==> src/rtl/if_pkg.sv <==
// Shared types and constants for the IF-stage next-PC predictor.
package if_pkg;

  // Storage width for BTB tag/target fields; large enough for any supported WIDTH.
  localparam int unsigned PC_MAX_W = 64;

  localparam int unsigned PC_STEP = 4;

  typedef logic [1:0] ctr_t;

  localparam ctr_t CTR_RESET = 2'b01;
  localparam ctr_t CTR_ALLOC = 2'b10;

  typedef struct packed {
    logic                valid;
    logic [PC_MAX_W-1:0] tag;
    logic [PC_MAX_W-1:0] target;
    ctr_t                ctr;
  } btb_entry_t;

endpackage

==> src/rtl/sat_counter2.sv <==
// 2-bit saturating direction counter: next count from current count and outcome.
module sat_counter2
  import if_pkg::*;
(
  input  logic [1:0] ctr,
  input  logic       taken,
  output logic [1:0] ctr_next
);

  localparam ctr_t CTR_MAX = '1;
  localparam ctr_t CTR_MIN = '0;

  // Step towards strongly-taken / strongly-not-taken, holding at the ends.
  always_comb begin
    ctr_next = ctr;
    if (taken) begin
      if (ctr != CTR_MAX) ctr_next = ctr + 2'd1;
    end else begin
      if (ctr != CTR_MIN) ctr_next = ctr - 2'd1;
    end
  end

endmodule

==> src/rtl/next_pc_predictor.sv <==
// IF-stage next-PC generator with a direct-mapped BTB (2-bit counters).
// Priority: EX redirect, predicted-taken target, PC+4.
// Optional build macro BTB_STATS_EN adds lookup/redirect statistics counters.
module next_pc_predictor
  import if_pkg::*;
#(
  parameter int unsigned WIDTH   = 32,
  parameter int unsigned ENTRIES = 16
) (
  input  logic             clk,
  input  logic             reset,
  input  logic [WIDTH-1:0] pc,
  input  logic             ex_redirect,
  input  logic [WIDTH-1:0] ex_correct_pc,
  input  logic             ex_update,
  input  logic [WIDTH-1:0] ex_pc,
  input  logic             ex_taken,
  input  logic [WIDTH-1:0] ex_target,
  output logic [WIDTH-1:0] next_pc,
  output logic             pred_taken,
  output logic [WIDTH-1:0] pred_target
`ifdef BTB_STATS_EN
  ,
  output logic [31:0]      stat_lookups_taken,
  output logic [31:0]      stat_redirects
`endif
);

  localparam int unsigned IDX = $clog2(ENTRIES);

  btb_entry_t btb [ENTRIES];

  logic [IDX-1:0]      rd_idx;
  logic [IDX-1:0]      wr_idx;
  logic [PC_MAX_W-1:0] rd_tag;
  logic [PC_MAX_W-1:0] wr_tag;
  btb_entry_t          rd_entry;
  logic                rd_hit;
  logic                wr_hit;
  logic [WIDTH-1:0]    pc_plus;
  logic [1:0]          ctr_next;
  logic                unused_ok;

  // Byte-offset bits of the PCs carry no information for the BTB.
  assign unused_ok = &{1'b0, pc[1:0], ex_pc[1:0]};

  // Index/tag split of the fetch PC and of the resolving PC.
  assign rd_idx = pc[IDX+1:2];
  assign rd_tag = PC_MAX_W'(pc[WIDTH-1:IDX+2]);
  assign wr_idx = ex_pc[IDX+1:2];
  assign wr_tag = PC_MAX_W'(ex_pc[WIDTH-1:IDX+2]);

  // Zero-latency lookup; reads the pre-update contents during a write.
  always_comb begin
    rd_entry    = btb[rd_idx];
    pc_plus     = pc + WIDTH'(PC_STEP);
    rd_hit      = rd_entry.valid && (rd_entry.tag == rd_tag);
    pred_taken  = rd_hit && rd_entry.ctr[1];
    pred_target = pred_taken ? WIDTH'(rd_entry.target) : pc_plus;
    next_pc     = ex_redirect ? ex_correct_pc : pred_target;
  end

  assign wr_hit = btb[wr_idx].valid && (btb[wr_idx].tag == wr_tag);

  sat_counter2 u_ctr (
    .ctr      (btb[wr_idx].ctr),
    .taken    (ex_taken),
    .ctr_next (ctr_next)
  );

  // Table training from EX; reset clears valid bits and weakens counters.
  always_ff @(posedge clk or posedge reset) begin
    if (reset) begin
      for (int unsigned i = 0; i < ENTRIES; i++) begin
        btb[i].valid <= 1'b0;
        btb[i].ctr   <= CTR_RESET;
      end
    end else if (ex_update) begin
      if (wr_hit) begin
        btb[wr_idx].ctr <= ctr_next;
        if (ex_taken) btb[wr_idx].target <= PC_MAX_W'(ex_target);
      end else if (ex_taken) begin
        btb[wr_idx] <= '{valid: 1'b1, tag: wr_tag, target: PC_MAX_W'(ex_target), ctr: CTR_ALLOC};
      end
    end
  end

`ifdef BTB_STATS_EN
  // Free-running wrapping statistics counters.
  always_ff @(posedge clk or posedge reset) begin
    if (reset) begin
      stat_lookups_taken <= '0;
      stat_redirects     <= '0;
    end else begin
      if (pred_taken)  stat_lookups_taken <= stat_lookups_taken + 32'd1;
      if (ex_redirect) stat_redirects     <= stat_redirects + 32'd1;
    end
  end
`endif

endmodule
==> config.mk <==
export PLATFORM = asap7
export DESIGN_NAME = next_pc_predictor
export DESIGN_NICKNAME = d
export VERILOG_FILES = /design/src/rtl/if_pkg.sv /design/src/rtl/sat_counter2.sv /design/src/rtl/next_pc_predictor.sv
export SDC_FILE = /design/constraint.sdc
export NUM_CORES = 2
export LEC_CHECK = 0
export BUFFER_PORTS_ARGS = -buffer_cell BUFx2_ASAP7_75t_R
export CAP_MARGIN = 15
export CORE_ASPECT_RATIO = 1.2
export CORE_MARGIN = 0.5
export CORE_UTILIZATION = 31
export CORNER = TC
export CTS_CLUSTER_SIZE = 25
export DETAILED_ROUTE_END_ITERATION = 8
export RECOVER_POWER = 100
export SYNTH_ARGS = -nofsm -noshare
export SYNTH_HDL_FRONTEND = slang
export SYNTH_HIERARCHICAL = 1
export SYNTH_MINIMUM_KEEP_SIZE = 0
export SYNTH_SLANG_ARGS = --single-unit
export TNS_END_PERCENT = 5
==> constraint.sdc <==
# times in ps, capacitances in fF
create_clock -name clk -period 2200 [get_ports clk]
set_input_delay 440 -clock clk [delete_from_list [all_inputs] [get_ports clk]]
set_output_delay 440 -clock clk [all_outputs]
set_load 2 [all_outputs]
==> out/qor.yml <==
power:
  pwr-share-comb_pct: 22.5
  ir_worst_vdd_uv: 923
  p_seq_share_pct: 46.0
  p_per_area_nw_per_um2: 2060
  p_sw_share_pct: 26.7
  switchingPower_mw: 0.440
  leakagePower_nw: 659
  p_int_mw: 1.21
  pwr-share-clk_pct: 31.4
timing:
  hold_slack_ps: 56.4
  fin_setup_tns_ps: 0
  relSlewSlack_pct: -84.0
  period_needed_ps: 1904
  finClkSkew_ps: 18.7
  finalSetupViolCount: 0
  hold_violations: 0
  slew_viol_final: 980
  rsz0062_at_grt: "no"
  timing.final.crit_share_pct: 86.5
  worst_pin_slew_ps: 589
  fmax_mhz: 525
critical_path:
  crit_path_max_incr_delay_ps: 254
  worstPathArrival_ps: 1985
  crit_path_max_fanout: 124
  r2r_start: "btb[1128]$_DFFE_PP_"
  cp_cell_sequence: "BUFx2 > BUFx2 > BUFx2 > NAND2x1 > OA211x2 > OR3x1 > NAND3x1 > AND4x1 > AND5x1 > AND5x1 > AND4x1 > NOR3x1 > BUFx2 > NAND2x1 > OA21x2"
  required_ps: 2281
  cp_top_family: "buffers and inverters"
  regToRegEndpoint: "btb[197]$_DFFE_PP_"
  crit_type: "input pin to flip-flop"
  r2r_setup_slack_ps: 1337
  cp-end-kind: "flip-flop"
  slowest_stage: "BUFx2"
  cp.depth: 15
  critPathCapture: "btb[197]$_DFFE_PP_"
  crit_buf_inv: 4
  cp-start-kind: "input pin"
  cpMostUsedCell: "BUFx2"
  crit_start: "ex_pc[3]"
  worst_r2r_path_depth: 12
outcome:
  status: "complete, but fails checks"
  violations: "capacitance limit, slew limit"
synthesis:
  synth_compound_area_share_pct: 28.7
  synth_comb_area_leader: "compound AO/OA/AOI/OAI gates"
  synth-simple-area-share_pct: 25.1
  syn_area_sq_um: 774
  synth_warnings: 49
  syn_inst: 6198
  yosys.area_share.adder_pct: 0.0339
  synth_cell_type_count: 48
  syn_avg_cell_area_sq_um: 0.125
  synth_seq_cells: 976
  ys.flop_type: "DFFHQNx1"
  yosysSeqAreaShare_pct: 37.3
  async_flop_share_pct: 4.92
  synth_xor_xnor_area_share_pct: 1.02
drt:
  firstDrtPassIters: 4
  via_count: 56500
  wl_m2_microns: 8110
  wl_per_cell_microns: 3.32
  wl_m4_microns: 2470
  drc_errors: 0
  final_antenna_net_count: 0
  wl_microns: 21700
  drtIter0Drc: 1329
  viasPerCell: 8.63
  wl_m3_microns: 10600
flow_run:
  cap_violations: 2
floorplan:
  die_y_microns: 55.7
  start_util_pct: 31.2
  coreArea_sq_um: 2480
  die_width_microns: 46.6
  io_pins: 198
  fp-row-count: 202
  die_area_sq_um: 2600
clocking:
  path_clk_slew_ps: 15
  cts_hold_buf: 0
  cts_num_sinks: 976
  tritoncts: "built"
  root_buffer: "BUFx16f"
  numCtsBuffers: 56
  post-cts-setup-buffer-count: 0
  cts_resized: 0
  h-tree-depth: 2
  clock_latency_ps: 103
  cts.path.max_buffers: 3
placement:
  dp_hpwl_microns: 13000
  gp_congestion: 0.572
  dp_cells: 6443
  port_buffers: 195
  dpl_cell_area_sq_um: 768
global_routing:
  grt_first_pass_wirelength_microns: 30700
  grt-ovfl-total: 0
  grt_busiest_layer: "M2"
  grtUsagem3_pct: 20.1
  track_usage_pct: 9.68
  grt_util_m2_pct: 22.3
  grt_start_max_net_pins: 125
  grt_pass1_vias: 48600
  gr-usage-m4_pct: 2.77
finish:
  final_util_pct: 32.2
  reg.largest.list: "btb (976)"
  syn_to_final_growth_pct: 3.30
  most-common-layout-cells: "928 x DFFHQNx1, 902 x AO21x1, 723 x NAND2x1"
  final_cell_area_sq_um: 799
  regMostFlops: "btb"
  antennaDiodeCount: 0
  largest_register_ffs: 976
  final_nets: 6129
  final_common_cell: "DFFHQNx1"
  layout-drive-gt1-share_pct: 27.6
  layout.cells.non_filler: 6548
worst_hold_path:
  hold_class: "flip-flop to flip-flop"
  hp-start: "btb[1779]$_DFFE_PP_"
power by group through the flow:
stage	sequential (mW)	clock, mW	combinational [mW]
finish	0.759	0.518	0.371
global route	0.764	0.536	0.388
CTS	0.759	0.520	0.368
detailed placement	0.775	0	0.367
global placement	0.774	0	0.364
floorplan	0.768	0	0.329
layer usage:
metal | vias to the layer above | share of wire (%)
M7 | - | 0
M6 | 0 | 0.14
M5 | 6 | 2.5
M4 | 274 | 11
M3 | 3455 | 49
M2 | 32100 | 37
M1 | 20700 | -
through the flow:
stage	total power, mW	worst slack (ps)
2_1_floorplan	1.10	866
3_5_place_dp	1.14	524
3_3_place_gp	1.14	527
5_1_grt	1.69	258
6_report	1.65	296
4_1_cts	1.65	523
how the worst min path moves through the flow:
stage | to | slack [ps] | cells after the start
floorplan | btb[209]$_DFFE_PP_ | 54 | 1
global placement | btb[598]$_DFFE_PP_ | 56 | 1
detailed placement | btb[74]$_DFFE_PP_ | 57 | 1
CTS | btb[74]$_DFFE_PP_ | 57 | 1
global route | btb[599]$_DFFE_PP_ | 58 | 1
finish | btb[1779]$_DFFE_PP_ | 56 | 1
area by class of cell:
| cell class | instances | area, sq um |
|---|---|---|
| Clock inverter | 17 | 2.71 |
| Multi-Input combinational cell | 4291 | 424 |
| Inverter | 354 | 15.7 |
| Timing Repair Buffer | 269 | 21.3 |
| Fill cell | 11200 | 1680 |
| Sequential cell | 976 | 289 |
| Tap cell | 506 | 14.8 |
| Tie cell | 48 | 2.10 |
| Clock buffer | 87 | 30.5 |
cells in the mapped netlist (all sizes together) (2+ instances only):
| master | count | area share [%] |
|---|---|---|
| DFFASRHQN | 48 | 2.4 |
| OA33 | 9 | 0.17 |
| AO33 | 3 | 0.057 |
| XNOR2 | 43 | 0.89 |
| OA21 | 363 | 4.8 |
| NAND3 | 22 | 0.46 |
| AOI22 | 18 | 0.34 |
| AND3 | 78 | 0.88 |
| AO21 | 902 | 10 |
| AOI211 | 28 | 0.63 |
| OAI21 | 185 | 2.8 |
| OR3 | 261 | 3.0 |
| OA222 | 74 | 1.7 |
| AOI221 | 2 | 0.053 |
| BUF | 576 | 5.8 |
| OA31 | 3 | 0.085 |
| AO22 | 14 | 0.24 |
| NOR3 | 21 | 0.60 |
| AO221 | 8 | 0.15 |
| OR4 | 29 | 0.38 |
| MAJ | 2 | 0.034 |
| AND2 | 311 | 3.5 |
| OR5 | 6 | 0.090 |
| XOR2 | 6 | 0.12 |
| OA211 | 375 | 5.7 |
| AOI21 | 32 | 0.48 |
| AND4 | 43 | 0.57 |
| AO32 | 8 | 0.12 |
| OA22 | 54 | 1.0 |
| NOR2 | 606 | 6.9 |
| INV | 354 | 2.0 |
| OAI22 | 11 | 0.21 |
| DFFHQN | 928 | 35 |
| NAND2 | 723 | 8.2 |
| OR2 | 37 | 0.42 |
| AND5 | 12 | 0.20 |
logic make-up (layout without fill, tap and decap cells):
kind of cell,count (synthesis),after routing
DFF,976,976
adders and majority gates,2,2
buffers and inverters,930,727
and+or+nand+nor,2149,2149
other,1,48
xor gates and xnor gates,49,49
AOI/OAI and AO/OA,2091,2091
Note: power is estimated with default switching activity, not from simulation.
